$ cat src/rtl/dcache_mem_interface.sv
// Memory-side interface for the L1 data cache: fill requests, a writeback FIFO with
// fill forwarding, and a single request/response memory bus shared by both.
module dcache_mem_interface #(
  parameter int unsigned CACHE_BLOCK_SIZE = 128,
  parameter int unsigned WB_DEPTH         = 4,
  parameter int unsigned OFF_BITS         = $clog2(CACHE_BLOCK_SIZE / 8)
) (
  input  logic                        clk_i,
  input  logic                        rst_ni,
  input  logic                        mem_req_vld_i,
  input  logic [31:0]                 mem_req_addr_i,
  output logic                        mem_resp_vld_o,
  output logic [CACHE_BLOCK_SIZE-1:0] mem_resp_data_o,
  input  logic                        mem_wb_vld_i,
  input  logic [31:0]                 mem_wb_addr_i,
  input  logic [CACHE_BLOCK_SIZE-1:0] mem_wb_data_i,
  output logic                        wb_full_o,
  output logic                        wb_overflow_o,
  output logic                        bus_req_vld_o,
  input  logic                        bus_req_rdy_i,
  output logic                        bus_req_we_o,
  output logic [31:0]                 bus_req_addr_o,
  output logic [CACHE_BLOCK_SIZE-1:0] bus_req_wdata_o,
  input  logic                        bus_rsp_vld_i,
  input  logic [CACHE_BLOCK_SIZE-1:0] bus_rsp_data_i
);

  localparam int unsigned PTR_W = $clog2(WB_DEPTH);
  localparam int unsigned CNT_W = PTR_W + 1;
  localparam int unsigned TAG_W = 32 - OFF_BITS;

  typedef enum logic [2:0] {S_IDLE, S_FWD, S_RD_REQ, S_RD_WAIT, S_WB_REQ} state_e;

  state_e                      state_q, state_d;
  logic                        rd_pend_q, rd_pend_d;
  logic [TAG_W-1:0]            rd_tag_q, rd_tag_d;
  logic [TAG_W-1:0]            wb_tag_q [WB_DEPTH];
  logic [TAG_W-1:0]            wb_tag_d [WB_DEPTH];
  logic [CACHE_BLOCK_SIZE-1:0] wb_data_q [WB_DEPTH];
  logic [CACHE_BLOCK_SIZE-1:0] wb_data_d [WB_DEPTH];
  logic [PTR_W-1:0]            wr_ptr_q, wr_ptr_d, rd_ptr_q, rd_ptr_d;
  logic [CNT_W-1:0]            count_q, count_d;
  logic                        overflow_q, overflow_d;
  logic [CACHE_BLOCK_SIZE-1:0] fwd_data_q, fwd_data_d;
  logic                        resp_vld_q, resp_vld_d;
  logic [CACHE_BLOCK_SIZE-1:0] resp_data_q, resp_data_d;
  logic                        bus_vld_q, bus_vld_d, bus_we_q, bus_we_d;
  logic [TAG_W-1:0]            bus_tag_q, bus_tag_d;
  logic [CACHE_BLOCK_SIZE-1:0] bus_wdata_q, bus_wdata_d;

  logic                        full_c, push_c, pop_c, rd_clr_c, fwd_hit_c;
  logic [CACHE_BLOCK_SIZE-1:0] fwd_data_c;
  logic [PTR_W-1:0]            fwd_idx_c;
  logic                        unused_addr_bits;

  // Byte offsets never reach the bus or the block compare.
  assign unused_addr_bits = ^{mem_req_addr_i[OFF_BITS-1:0], mem_wb_addr_i[OFF_BITS-1:0]};

  assign full_c = (count_q == CNT_W'(WB_DEPTH));

  // Scan head-to-tail so the last hit is the youngest buffered copy of the block.
  always_comb begin
    fwd_hit_c  = 1'b0;
    fwd_data_c = '0;
    fwd_idx_c  = '0;
    for (int unsigned k = 0; k < WB_DEPTH; k++) begin
      fwd_idx_c = rd_ptr_q + PTR_W'(k);
      if ((CNT_W'(k) < count_q) && (wb_tag_q[fwd_idx_c] == rd_tag_q)) begin
        fwd_hit_c  = 1'b1;
        fwd_data_c = wb_data_q[fwd_idx_c];
      end
    end
  end

  always_comb begin
    state_d     = state_q;
    rd_pend_d   = rd_pend_q;
    rd_tag_d    = rd_tag_q;
    wb_tag_d    = wb_tag_q;
    wb_data_d   = wb_data_q;
    wr_ptr_d    = wr_ptr_q;
    rd_ptr_d    = rd_ptr_q;
    count_d     = count_q;
    overflow_d  = overflow_q;
    fwd_data_d  = fwd_data_q;
    resp_vld_d  = 1'b0;
    resp_data_d = resp_data_q;
    bus_vld_d   = bus_vld_q;
    bus_we_d    = bus_we_q;
    bus_tag_d   = bus_tag_q;
    bus_wdata_d = bus_wdata_q;
    pop_c       = 1'b0;
    rd_clr_c    = 1'b0;

    case (state_q)
      S_IDLE: begin
        // A full FIFO drains first; otherwise a pending fill beats writebacks.
        if (full_c || (!rd_pend_q && (count_q != '0))) begin
          state_d     = S_WB_REQ;
          bus_vld_d   = 1'b1;
          bus_we_d    = 1'b1;
          bus_tag_d   = wb_tag_q[rd_ptr_q];
          bus_wdata_d = wb_data_q[rd_ptr_q];
        end else if (rd_pend_q && fwd_hit_c) begin
          state_d    = S_FWD;
          fwd_data_d = fwd_data_c;
        end else if (rd_pend_q) begin
          state_d     = S_RD_REQ;
          bus_vld_d   = 1'b1;
          bus_we_d    = 1'b0;
          bus_tag_d   = rd_tag_q;
          bus_wdata_d = '0;
        end
      end
      S_FWD: begin
        resp_vld_d  = 1'b1;
        resp_data_d = fwd_data_q;
        rd_clr_c    = 1'b1;
        state_d     = S_IDLE;
      end
      S_RD_REQ: begin
        if (bus_req_rdy_i) begin
          bus_vld_d = 1'b0;
          state_d   = S_RD_WAIT;
        end
      end
      S_RD_WAIT: begin
        if (bus_rsp_vld_i) begin
          resp_vld_d  = 1'b1;
          resp_data_d = bus_rsp_data_i;
          rd_clr_c    = 1'b1;
          state_d     = S_IDLE;
        end
      end
      S_WB_REQ: begin
        if (bus_req_rdy_i) begin
          bus_vld_d = 1'b0;
          pop_c     = 1'b1;
          state_d   = S_IDLE;
        end
      end
      default: state_d = S_IDLE;
    endcase

    if (rd_clr_c) rd_pend_d = 1'b0;
    if (mem_req_vld_i && !rd_pend_q) begin
      rd_pend_d = 1'b1;
      rd_tag_d  = mem_req_addr_i[31:OFF_BITS];
    end

    // A pop in the same cycle frees the slot, so a push at full is still accepted.
    push_c = mem_wb_vld_i && (!full_c || pop_c);
    if (mem_wb_vld_i && full_c && !pop_c) overflow_d = 1'b1;
    if (push_c) begin
      wb_tag_d[wr_ptr_q]  = mem_wb_addr_i[31:OFF_BITS];
      wb_data_d[wr_ptr_q] = mem_wb_data_i;
      wr_ptr_d            = wr_ptr_q + PTR_W'(1);
    end
    if (pop_c) rd_ptr_d = rd_ptr_q + PTR_W'(1);
    case ({push_c, pop_c})
      2'b10:   count_d = count_q + CNT_W'(1);
      2'b01:   count_d = count_q - CNT_W'(1);
      default: count_d = count_q;
    endcase
  end

  always_ff @(posedge clk_i or negedge rst_ni) begin
    if (!rst_ni) begin
      state_q     <= S_IDLE;
      rd_pend_q   <= 1'b0;
      rd_tag_q    <= '0;
      for (int unsigned i = 0; i < WB_DEPTH; i++) begin
        wb_tag_q[i]  <= '0;
        wb_data_q[i] <= '0;
      end
      wr_ptr_q    <= '0;
      rd_ptr_q    <= '0;
      count_q     <= '0;
      overflow_q  <= 1'b0;
      fwd_data_q  <= '0;
      resp_vld_q  <= 1'b0;
      resp_data_q <= '0;
      bus_vld_q   <= 1'b0;
      bus_we_q    <= 1'b0;
      bus_tag_q   <= '0;
      bus_wdata_q <= '0;
    end else begin
      state_q     <= state_d;
      rd_pend_q   <= rd_pend_d;
      rd_tag_q    <= rd_tag_d;
      wb_tag_q    <= wb_tag_d;
      wb_data_q   <= wb_data_d;
      wr_ptr_q    <= wr_ptr_d;
      rd_ptr_q    <= rd_ptr_d;
      count_q     <= count_d;
      overflow_q  <= overflow_d;
      fwd_data_q  <= fwd_data_d;
      resp_vld_q  <= resp_vld_d;
      resp_data_q <= resp_data_d;
      bus_vld_q   <= bus_vld_d;
      bus_we_q    <= bus_we_d;
      bus_tag_q   <= bus_tag_d;
      bus_wdata_q <= bus_wdata_d;
    end
  end

  assign mem_resp_vld_o  = resp_vld_q;
  assign mem_resp_data_o = resp_data_q;
  assign wb_full_o       = full_c;
  assign wb_overflow_o   = overflow_q;
  assign bus_req_vld_o   = bus_vld_q;
  assign bus_req_we_o    = bus_we_q;
  assign bus_req_addr_o  = {bus_tag_q, {OFF_BITS{1'b0}}};
  assign bus_req_wdata_o = bus_wdata_q;

endmodule

$ cat config.mk
export PLATFORM = ihp-sg13g2
export DESIGN_NAME = dcache_mem_interface
export DESIGN_NICKNAME = d
export VERILOG_FILES = /design/src/rtl/dcache_mem_interface.sv
export SDC_FILE = /design/constraint.sdc
export NUM_CORES = 2
export LEC_CHECK = 0
export BUFFER_PORTS_ARGS = -buffer_cell sg13g2_buf_4
export CORE_UTILIZATION = 55
export DETAILED_ROUTE_END_ITERATION = 8
export HOLD_SLACK_MARGIN = 0.06
export PLACE_DENSITY = 0.76
export SLEW_MARGIN = 20
export SYNTH_ARGS = -nofsm -noshare
export SYNTH_HDL_FRONTEND = slang
export SYNTH_SLANG_ARGS = --single-unit
$ cat constraint.sdc
create_clock -name clk_i -period 2.44 [get_ports clk_i]
set_input_delay 0.122 -clock clk_i [delete_from_list [all_inputs] [get_ports clk_i]]
set_output_delay 0.122 -clock clk_i [all_outputs]
set_load 0.01 [all_outputs]
$ cat ihp-sg13g2_excerpts/config.mk
# From ihp-sg13g2/config.mk (excerpt)
# The design's config.mk overrides what is set with ?=.
export DONT_USE_CELLS += \
sg13g2_lgcp_1 \
sg13g2_sighold \
sg13g2_slgcp_1 \
sg13g2_dfrbp_2
export MIN_ROUTING_LAYER    ?= Metal2
export MAX_ROUTING_LAYER    ?= Metal5
$ cat ihp-sg13g2_excerpts/tech.lef
# From ihp-sg13g2/lef/sg13g2_tech.lef (excerpt)
LAYER Metal2
  TYPE ROUTING ;
  DIRECTION VERTICAL ;
  PITCH 0.48 ;
  WIDTH 0.20 ;
END Metal2
LAYER Metal3
  TYPE ROUTING ;
  DIRECTION HORIZONTAL ;
  PITCH 0.42 ;
  WIDTH 0.20 ;
END Metal3
LAYER Metal4
  TYPE ROUTING ;
  DIRECTION VERTICAL ;
  PITCH 0.48 ;
  WIDTH 0.20 ;
END Metal4
LAYER Metal5
  TYPE ROUTING ;
  DIRECTION HORIZONTAL ;
  PITCH 0.42 ;
  WIDTH 0.20 ;
END Metal5
# From ihp-sg13g2/lef/sg13g2_stdcell.lef (excerpt)
SITE CoreSite
  CLASS CORE ;
  SIZE 0.48 BY 3.78 ;
END CoreSite
$ cat ihp-sg13g2_excerpts/setRC.tcl
# From ihp-sg13g2/setRC.tcl (excerpt)
# kohm/um and pF/um, for estimates until the routed wires are extracted.
set_layer_rc -layer Metal2 -resistance 2.53519E-03 -capacitance 1.69121E-04
set_layer_rc -layer Metal3 -resistance 1.54329E-03 -capacitance 1.82832E-04
set_layer_rc -layer Metal4 -resistance 6.31424E-04 -capacitance 1.66454E-04
set_layer_rc -layer Metal5 -resistance 6.84051E-04 -capacitance 8.57431E-05
set_wire_rc -signal -resistance 2.07259E-03 -capacitance 1.73072E-04
set_wire_rc -clock -resistance 2.48603E-03 -capacitance 1.44812E-04
$ cat ihp-sg13g2_excerpts/cells.lib
/* Parts of the Liberty data used for synthesis and timing (excerpt, values as in the source). It
   holds, for a selection of cell families, the type with the most instances after synthesis. It
   also covers part of the worst setup path after synthesis. Some of that path's arcs have their
   delay table, in full. Everything else is left out. */
/* ihp-sg13g2/lib/sg13g2_stdcell_typ_1p20V_25C.lib */
library (sg13g2_stdcell_typ_1p20V_25C) {
  delay_model : table_lookup;
  capacitive_load_unit (1,pf);
  leakage_power_unit : "1pW";
  time_unit : "1ns";
  voltage_unit : "1V";
  nom_temperature : 25;
  nom_voltage : 1.2;
  operating_conditions (sg13g2_stdcell_typ_1p20V_25C) {
    process : 1;
    temperature : 25;
    voltage : 1.2;
  }
  lu_table_template (TIMING_DELAY_7x7ds1) {
    variable_1 : input_net_transition;
    variable_2 : total_output_net_capacitance;
  }
  cell (sg13g2_buf_4) {
    area : 14.5152;
    pin (X) {
      direction : "output";
      function : "A";
      timing () {
        related_pin : "A";
        timing_sense : positive_unate;
        timing_type : combinational;
        cell_rise (TIMING_DELAY_7x7ds1) {
          index_1 ("0.0186, 0.0966, 0.174, 0.3294, 0.6408, 1.263, 2.5074");
          index_2 ("0.001, 0.0936, 0.156, 0.2592, 0.432, 0.72, 1.2");
          values ( \
            "0.0708627, 0.146472, 0.190494, 0.262318, 0.382614, 0.582578, 0.915767", \
            "0.112562, 0.189354, 0.233147, 0.305124, 0.425221, 0.625319, 0.958699", \
            "0.142069, 0.221334, 0.264958, 0.336668, 0.456993, 0.657009, 0.989728", \
            "0.186016, 0.270647, 0.313167, 0.384914, 0.504516, 0.704125, 1.03711", \
            "0.250398, 0.343617, 0.387176, 0.458528, 0.576566, 0.774763, 1.10751", \
            "0.343592, 0.452729, 0.497676, 0.567669, 0.685707, 0.882699, 1.21466", \
            "0.476174, 0.609273, 0.659483, 0.731131, 0.84833, 1.04444, 1.3752" \
          );
        }
      }
    }
    pin (A) {
      direction : "input";
      capacitance : 0.00370215;
    }
  }
  cell (sg13g2_dfrbpq_1) {
    area : 48.9888;
    cell_leakage_power : 510.516;
    pin (Q) {
      direction : "output";
      function : "IQ";
    }
    pin (CLK) {
      direction : "input";
      capacitance : 0.00276968;
    }
    pin (D) {
      direction : "input";
      capacitance : 0.00141962;
    }
    pin (RESET_B) {
      direction : "input";
      capacitance : 0.00508666;
    }
    ff (IQ,IQN) {
      clear : "RESET_B'";
      clocked_on : "CLK";
      next_state : "D";
    }
  }
  cell (sg13g2_mux2_1) {
    area : 18.144;
    cell_leakage_power : 246.339;
    pin (X) {
      direction : "output";
      function : "(!S*A0)+(S*A1)";
    }
    pin (A0) {
      direction : "input";
      capacitance : 0.00278055;
    }
    pin (A1) {
      direction : "input";
      capacitance : 0.00288461;
    }
    pin (S) {
      direction : "input";
      capacitance : 0.00505031;
    }
  }
  cell (sg13g2_nand4_1) {
    area : 10.8864;
    pin (Y) {
      direction : "output";
      function : "!(A*B*C*D)";
      timing () {
        related_pin : "C";
        timing_sense : negative_unate;
        timing_type : combinational;
        cell_fall (TIMING_DELAY_7x7ds1) {
          index_1 ("0.0186, 0.0966, 0.174, 0.3294, 0.6408, 1.263, 2.5074");
          index_2 ("0.001, 0.0234, 0.039, 0.0648, 0.108, 0.18, 0.3");
          values ( \
            "0.0791897, 0.257114, 0.379621, 0.581898, 0.920276, 1.48483, 2.42468", \
            "0.10484, 0.287102, 0.410026, 0.612881, 0.951772, 1.51633, 2.45636", \
            "0.122763, 0.31317, 0.436788, 0.639716, 0.978718, 1.5433, 2.48382", \
            "0.149237, 0.359991, 0.487556, 0.692292, 1.03187, 1.59691, 2.53813", \
            "0.184844, 0.43981, 0.57861, 0.793643, 1.13878, 1.70466, 2.64554", \
            "0.231357, 0.56474, 0.728882, 0.968928, 1.3381, 1.91894, 2.86522", \
            "0.305536, 0.750595, 0.96008, 1.24848, 1.67121, 2.30329, 3.28792" \
          );
        }
      }
    }
    pin (A) {
      direction : "input";
      capacitance : 0.00287103;
    }
    pin (B) {
      direction : "input";
      capacitance : 0.00301034;
    }
    pin (C) {
      direction : "input";
      capacitance : 0.00302907;
    }
    pin (D) {
      direction : "input";
      capacitance : 0.00299934;
    }
  }
  cell (sg13g2_nor2_1) {
    area : 7.2576;
    cell_leakage_power : 82.9235;
    pin (Y) {
      direction : "output";
      function : "!(A+B)";
    }
    pin (A) {
      direction : "input";
      capacitance : 0.00304068;
    }
    pin (B) {
      direction : "input";
      capacitance : 0.00291906;
    }
  }
  cell (sg13g2_nor4_2) {
    area : 21.7728;
    pin (Y) {
      direction : "output";
      function : "!(A+B+C+D)";
      timing () {
        related_pin : "A";
        timing_sense : negative_unate;
        timing_type : combinational;
        cell_rise (TIMING_DELAY_7x7ds1) {
          index_1 ("0.0186, 0.0966, 0.174, 0.3294, 0.6408, 1.263, 2.5074");
          index_2 ("0.001, 0.0468, 0.078, 0.1296, 0.216, 0.36, 0.6");
          values ( \
            "0.111204, 0.386114, 0.570494, 0.875226, 1.38517, 2.23498, 3.65122", \
            "0.13666, 0.41212, 0.597162, 0.9026, 1.41326, 2.26325, 3.67965", \
            "0.153314, 0.431654, 0.616906, 0.92241, 1.43355, 2.28362, 3.69974", \
            "0.175937, 0.465974, 0.651832, 0.95763, 1.47227, 2.31937, 3.73643", \
            "0.202236, 0.523651, 0.715443, 1.02435, 1.53574, 2.3867, 3.80406", \
            "0.226634, 0.61119, 0.819002, 1.14323, 1.66535, 2.51877, 3.93516", \
            "0.251214, 0.738489, 0.981652, 1.3404, 1.89618, 2.77534, 4.20275" \
          );
        }
      }
    }
    pin (A) {
      direction : "input";
      capacitance : 0.00575888;
    }
    pin (B) {
      direction : "input";
      capacitance : 0.00571716;
    }
    pin (C) {
      direction : "input";
      capacitance : 0.00567206;
    }
    pin (D) {
      direction : "input";
      capacitance : 0.00553397;
    }
  }
}
[After elaboration in Yosys (flattened, before gate mapping)]
Index checks and enable logic that the tools add are counted.
W data, S select, Z words.
Operators by class
  equal/unequal tests: 19
  $add $sub $neg: 6
  magnitude comparators: 10
  reductions and logical operators: 29
  multiplexer cells: 68
  bitwise operators: 6
Operators with widths (number)
  $mux W128: 17
  $bmux W128 S2: 4
  $bwmux W512: 1
  $mux W28: 12
  $demux W128 S2: 1
  $pmux W128 S2: 1
  $bmux W28 S2: 4
  $bwmux W112: 1
  $eq A28 B28 Y1: 4
  $demux W28 S2: 1
  $mux W3: 6
  $mux W1: 16
  $ge A3 B3 Y1 const B: 5
  $not A2 Y3: 5
  $pmux W3 S4: 1
  $logic_and A1 B1 Y1: 11
  $reduce_bool A2 Y1: 5
  $ne A2 B2 Y1 const B: 4
  $reduce_and A4 Y1: 2
  $eq A3 B2 Y1 const B: 2
  $eq A3 B3 Y1 const B: 2
  $lt A1 B3 Y1 const A: 2
  $lt A2 B3 Y1 const A: 2
  $ne A3 B3 Y1 const B: 2
  other kinds (20): 27
Storage, ports and cells
  flip-flop bits (word level): 1079
  word-level logic and storage cells: 160
  input port bits: 326
  output and inout port bits: 293

[Depth between registers and ports, before layout]
  depth in word-level cells: 14
  mapped depth: 19

[Worst setup path after synthesis]
Ideal clock, no wire load.
  kind: reg-to-reg
  from: register rd_ptr_q[1]
  to: register bus_tag_q[10]
  path slack: 0.347 ns
  arrival time: 1.971 ns
  clock period less this slack: 2.093 ns
  data required time: 2.318 ns
  cell stages (with the launch flop): 17
  setup time: 0.122 ns
  cell sequence: dfrbpq_1 -> buf_8 -> buf_16 -> mux4_1 -> nand2b_1 -> nand4_1 -> nor4_2 -> nand4_1 -> nor4_2 -> buf_4 -> nor4_2 -> buf_8 -> o21ai_1 -> buf_2 -> buf_8 -> buf_8 -> mux2_1
Between the ends
  word-level cells in the longest chain between the ends: 13
Ends and longest elaborated chain
  start, declared: RTL line 41  | logic [PTR_W-1:0] wr_ptr_q, wr_ptr_d, rd_ptr_q, rd_ptr_d;
  start signal, assigned: RTL line 194  | rd_ptr_q <= rd_ptr_d;
  $add A2 B1 Y2 or $not A2 Y3 (tied branches): RTL line 67, 68, 102
  $not A2 Y3 (not written as such) or $bmux W28 S2 (tied branches): RTL line 68, 102
  $bmux W28 S2 or $mux W28 (tied branches): RTL line 68, 102
  $mux W28, on equally long branches: RTL line 68, 102
  $mux W28 (not written as such) or $eq A28 B28 Y1 (tied branches): RTL line 68  | if ((CNT_W'(k) < count_q) && (wb_tag_q[fwd_idx_c] == rd_tag_q)) begin
  $eq A28 B28 Y1 or $logic_and A1 B1 Y1 (tied branches): RTL line 68
  $logic_and A1 B1 Y1 or $mux W1 (tied branches): RTL line 68
  $mux W1 (3 in a row): RTL line 68
  $logic_and A1 B1 Y1: RTL line 104  | end else if (rd_pend_q && fwd_hit_c) begin
  $ne A2 B2 Y1 (no line)
  $reduce_and A3 Y1 (no line)
  end signal, assigned: RTL line 202  | bus_tag_q <= bus_tag_d;
  end, declared: RTL line 48  | logic [TAG_W-1:0] bus_tag_q, bus_tag_d;
Parallel ways exist; a longest one is shown, timed or not. The select of a mux whose other input is x is not followed.
A chain may end at the register's enable or synchronous reset.

[Worst setup path after layout]
  from: register rd_ptr_q[1]
  to: register bus_tag_q[20]
The elaborated chain is that of the path after synthesis.

[Cells and area after synthesis, for the excerpt's cell types]
Instances and area
  mux2_1: number 1697, area of all instances 30790.4 sq um
  dfrbpq_1: number 1079, area of all instances 52858.9 sq um
  nor2_1: number 554, area of all instances 4020.7 sq um
  nand4_1: number 40, area of all instances 435.5 sq um
  buf_4: number 20, area of all instances 290.3 sq um
  nor4_2: number 6, area of all instances 130.6 sq um
  types not in the excerpt (30): number 2644, area of all instances 26626.5 sq um
  all cells: number 6040, area of all instances 115152.9 sq um

[Slew, load and delay along the worst setup path after synthesis]
Ideal clock, no wire load.
Start of the path
  kind: reg-to-reg
  clock arrival at the launching flip-flop: 0.0000 ns
Arc by arc
  dfrbpq_1: arc CLK -> Q, edge in and out rise -> fall, input slew 0.0000 ns, fanout 1, load capacitance 0.0084 pF, arc delay 0.1635 ns
  buf_8: arc A -> X, edge in and out fall -> fall, input slew 0.0358 ns, fanout 2, load capacitance 0.0335 pF, arc delay 0.0827 ns
  buf_16: arc A -> X, edge in and out fall -> fall, input slew 0.0286 ns, fanout 8, load capacitance 0.0889 pF, arc delay 0.0835 ns
  mux4_1: arc S0 -> X, edge in and out fall -> rise, input slew 0.0327 ns, fanout 2, load capacitance 0.0053 pF, arc delay 0.1979 ns
  nand2b_1: arc A_N -> Y, edge in and out rise -> rise, input slew 0.0440 ns, fanout 1, load capacitance 0.0031 pF, arc delay 0.0692 ns
  nand4_1: arc C -> Y, edge in and out rise -> fall, input slew 0.0477 ns, fanout 1, load capacitance 0.0058 pF, arc delay 0.1274 ns
  nor4_2: arc A -> Y, edge in and out fall -> rise, input slew 0.1042 ns, fanout 1, load capacitance 0.0031 pF, arc delay 0.1511 ns
  nand4_1: arc D -> Y, edge in and out rise -> fall, input slew 0.0916 ns, fanout 2, load capacitance 0.0084 pF, arc delay 0.1669 ns
  nor4_2: arc A -> Y, edge in and out fall -> rise, input slew 0.1422 ns, fanout 1, load capacitance 0.0039 pF, arc delay 0.1638 ns
  buf_4: arc A -> X, edge in and out rise -> rise, input slew 0.1019 ns, fanout 6, load capacitance 0.0179 pF, arc delay 0.1286 ns
  nor4_2: arc A -> Y, edge in and out rise -> fall, input slew 0.0384 ns, fanout 1, load capacitance 0.0084 pF, arc delay 0.0460 ns
  buf_8: arc A -> X, edge in and out fall -> fall, input slew 0.0366 ns, fanout 6, load capacitance 0.0173 pF, arc delay 0.0774 ns
  o21ai_1: arc A2 -> Y, edge in and out fall -> rise, input slew 0.0227 ns, fanout 1, load capacitance 0.0027 pF, arc delay 0.0718 ns
  buf_2: arc A -> X, edge in and out rise -> rise, input slew 0.0671 ns, fanout 2, load capacitance 0.0174 pF, arc delay 0.1047 ns
  buf_8: arc A -> X, edge in and out rise -> rise, input slew 0.0484 ns, fanout 7, load capacitance 0.0696 pF, arc delay 0.0973 ns
  buf_8: arc A -> X, edge in and out rise -> rise, input slew 0.0486 ns, fanout 10, load capacitance 0.0510 pF, arc delay 0.0901 ns
  mux2_1: arc S -> X, edge in and out rise -> fall, input slew 0.0397 ns, fanout 1, load capacitance 0.0014 pF, arc delay 0.1489 ns
At the end point
  arrival time: 1.9708 ns
  data required time: 2.3181 ns
  path slack: 0.3473 ns

==> results.md <==
* Hold Crit Depth at 4
* Ports at 619
* Commonest cells after routing, fill and taps aside: mux2_1 (1691), dfrbpq_1 (1077), buf_1 (887), buf_4 (682), nor2_1 (553)
* Share of cells above drive strength 1 at 17.14%
* Final instance area at 148400 um^2
* RSZ-0062 raised after global routing: true
* CTS Buf Count at 184
* Final worst-path cycle share at 104.1%
* Clock share of power at 17.7%
* Core Footprint at 207300 um^2
* Post-route setup slack at -99.54 ps
* Setup violators final at 244
* Max-fanout violation count at 1
* Fmax at 393.8 MHz
* Synthesized area at 115200 um^2
* Vias in the first global route at about 55k
* Final Routed Wirelength at approximately 290000 um
* CP arrival at 2830 ps
* First-pass detailed-route iteration total at 5
* Final ANT Viol Nets at 0
* Global-route wire length before repair at 426400 um
* Switching part of the total at 29.59%
* Seq/Total Area, Yosys at between 40% and 50%
* Clock transition at path regs at 30 ps
* VDD IR-drop max at 16750 uV
* Clock Sinks at around 1.1k
* Yosys warning count at 1
* Fin. max-slew vios at 0
* Final Hold Fails at 0
* Comb pwr share at 42.4%
* Failing checks: fanout limit, setup timing
* TritonCTS clock tree: done
* Area Growth Syn to Fin at 28.86%
* Critical Path Start: rd_ptr_q[1]$_DFFE_PN0P_
* Distinct cell type count after synthesis at 36
* Most common cell after layout, fill and taps aside: mux2_1
* Hold_sp: mem_req_addr_i[21]
* Clock Tree Buf Depth at 4
* Critical Path Start Type: flop
* Port bufs at roughly 610
* Clock Latency Late Sink at 420 ps
* Residual DRC at 0
* Sequential power share at around two fifths
* Post-Place Worst Slack at -384.8 ps
* Global placement routability congestion at 0.5481
* Tap cells at 0
* Internal at slightly below 70000 uW
* Worst EP required at 2730 ps
* Post-synthesis register bit count at 1079
* PD cells at roughly 650 nW/um^2
* Reg2Reg Depth at 16
* Starting Density at 55.56%
* Slew Limit Headroom at 76.58%
* GR Overflow Total at 0
* All-Layer GR Usage at 14.84%
* Via count at 55.01k
* Antenna violations before repair at 8
* Worst hold-check path type: in -> reg
* Die width at 492.6 um
* Static Leakage at slightly above 5 uW
* Tightest Pin Transition at around 600 ps
* Drt via density at 6.982
* Die height at 492.6 um
* Clk root buf: buf_16
* Placement row count at between 100 and 150
* Reg2Reg Launch Point: rd_ptr_q[1]$_DFFE_PN0P_
* NetSw at approximately 29000 uW
* Dpl hpwl at 221300 um
* Critical path class: reg -> reg
* Clock skew at roughly 17 ps
* Die area at 242600 um^2
* Post-Synthesis Cells at around 6k
* H-tree depth at 5
* Status: complete, but fails checks
* Crit-path max FO at 8
* Avg WL per Cell at 37.34 um
* Min Tclk post-route at 2540 ps
* Placed inst area at roughly 130000 um^2
* Max-cap violations at 0
* Syn_area_per_cell at 19.07 um^2
* Final nets at 8198
* Largest net degree at the start of global routing at 17
* Initial drt markers at 4474
* Crit. End Element: flop
sequential cells by signal (all words and copies together), names as in the netlist, 2 cells and up:
register / cells
wb_tag_q: 112
rd_ptr_q: 2
wr_ptr_q: 2
state_q: 3
count_q: 3
wb_data_q: 512
bus_tag_q: 28
mem_resp_data_o: 128
rd_tag_q: 28
bus_req_wdata_o: 128
fwd_data_q: 128
critical path: stages, from the launching register on:
cell and delay (ps):
dfrbpq_2 210, buf_8 100, buf_16 90, buf_16 70
mux2_2 190, mux2_1 140, buf_1 80, xnor2_1 170
nand4_1 180, nor3_2 150, and4_2 250, nor4_2 70
o21ai_1 160, buf_8 180, buf_16 110, buf_16 70
mux2_1 190
path summary, 6_finish.rpt:
path / slack, ps / to
max: -100 / bus_tag_q[20]$_DFFE_PN0P_
min: 250 / rd_tag_q[17]$_DFFE_PN0P_
max reg2reg: -100 / bus_tag_q[20]$_DFFE_PN0P_
min reg2reg: 300 / state_q[2]$_DFFE_PN0P_
max in group asynchronous: 1110 / wb_data_q[227]$_DFFE_PN0P_
min in group asynchronous: 540 / wb_data_q[221]$_DFFE_PN0P_
power by group through the flow:
| stage | clock network [uW] | logic, uW | registers (uW) |
|---|---|---|---|
| after floorplan | 0 | 26700 | 37000 |
| after global placement | 0 | 36700 | 38200 |
| after detailed placement | 0 | 37600 | 38500 |
| after CTS | 17000 | 38700 | 38400 |
| after global routing | 17700 | 43600 | 39200 |
| final | 17100 | 41000 | 38600 |
metrics by stage:
| stage | utilization, % | total power (uW) | TNS (ps) | instances | hold WS, ps |
|---|---|---|---|---|---|
| 6_report | 71.59 | 96650 | -9531 | 7879 | 254.7 |
| 3_5_place_dp | 62.68 | 76130 | -49600 | 7269 | 290.5 |
| 5_1_grt | 71.59 | 100500 | -30700 | 7879 | 144.0 |
| 4_1_cts | 69.65 | 94100 | -22.03 | 7819 | 68.19 |
| 2_1_floorplan | - | 63740 | 0 | 6043 | 217.6 |
| 3_3_place_gp | 62.65 | 74860 | -34510 | 7261 | 282.1 |
cells in the mapped netlist:
master	n	area [um^2]
mux4_1	37	1410
buf_8	33	778.4
o21ai_1	206	1869
nor3_1	145	1315
nand2b_1	26	235.9
or4_1	3	43.55
a21o_1	261	3315
a221oi_1	9	130.6
nor4_1	139	1513
a22oi_1	138	1497
inv_4	1	10.89
xor2_1	6	87.09
nor3_2	1	16.33
and4_1	9	130.6
mux2_1	1697	30790
nand3_1	148	1343
and3_2	1	12.70
buf_16	12	544.3
nor4_2	6	130.6
dfrbpq_1	1079	52860
xnor2_1	88	1277
a21oi_1	410	3720
or3_1	5	63.50
tielo	1	7.258
and2_1	143	1297
nand4_1	40	435.5
buf_1	398	2889
nor2b_1	14	127.0
and3_1	4	50.80
or2_1	20	181.4
buf_2	129	1170
nor2_1	554	4021
nand3b_1	3	38.10
inv_1	160	870.9
buf_4	20	290.3
nand2_1	94	682.2
metal layers:
| metal | part of all wire (%) | vias up | wire length, um | GRT usage, % |
|---|---|---|---|---|
| Metal3 | 42 | 2602 | 123400 | 22.69 |
| Metal4 | 7.4 | 31 | 21690 | 1.231 |
| Metal2 | 51 | 26230 | 148800 | 36.79 |
| Metal5 | 0.11 | - | 317 | 0.03208 |
| Metal1 | - | 26150 | - | - |
area by class of cell:
class | instances | area (um^2)
Multi-Input combinational cell | 4207 | 56690
Clock inverter | 1 | 5.443
Antenna cell | 1 | 5.443
Timing Repair Buffer | 2235 | 29260
Sequential cell | 1079 | 52860
Fill cell | 8115 | 58880
Inverter | 161 | 881.8
Clock buffer | 191 | 8664
Tie cell | 4 | 29.03
cell families after synthesis:
group           after synthesis  share of synthesized area, %
compound gates             1024                         9.145
xor+xnor                     94                         1.185
buf+inv                     753                         5.691
flops                      1079                         45.90
mux                        1734                         27.96
other cells                   1                      0.006303
simple gates               1355                         10.11
what timing repair did:
action | 4_1_cts | 5_1_grt
setup buffers | 44 | 64
endpoints found under the setup margin | 286 | 286
endpoints found under the hold margin | 790 | 1
resized for setup | 58 | 342
hold buffers | 315 | 1
pin swaps | 17 | 147
No activity file was read; power rests on OpenSTA's default activity.
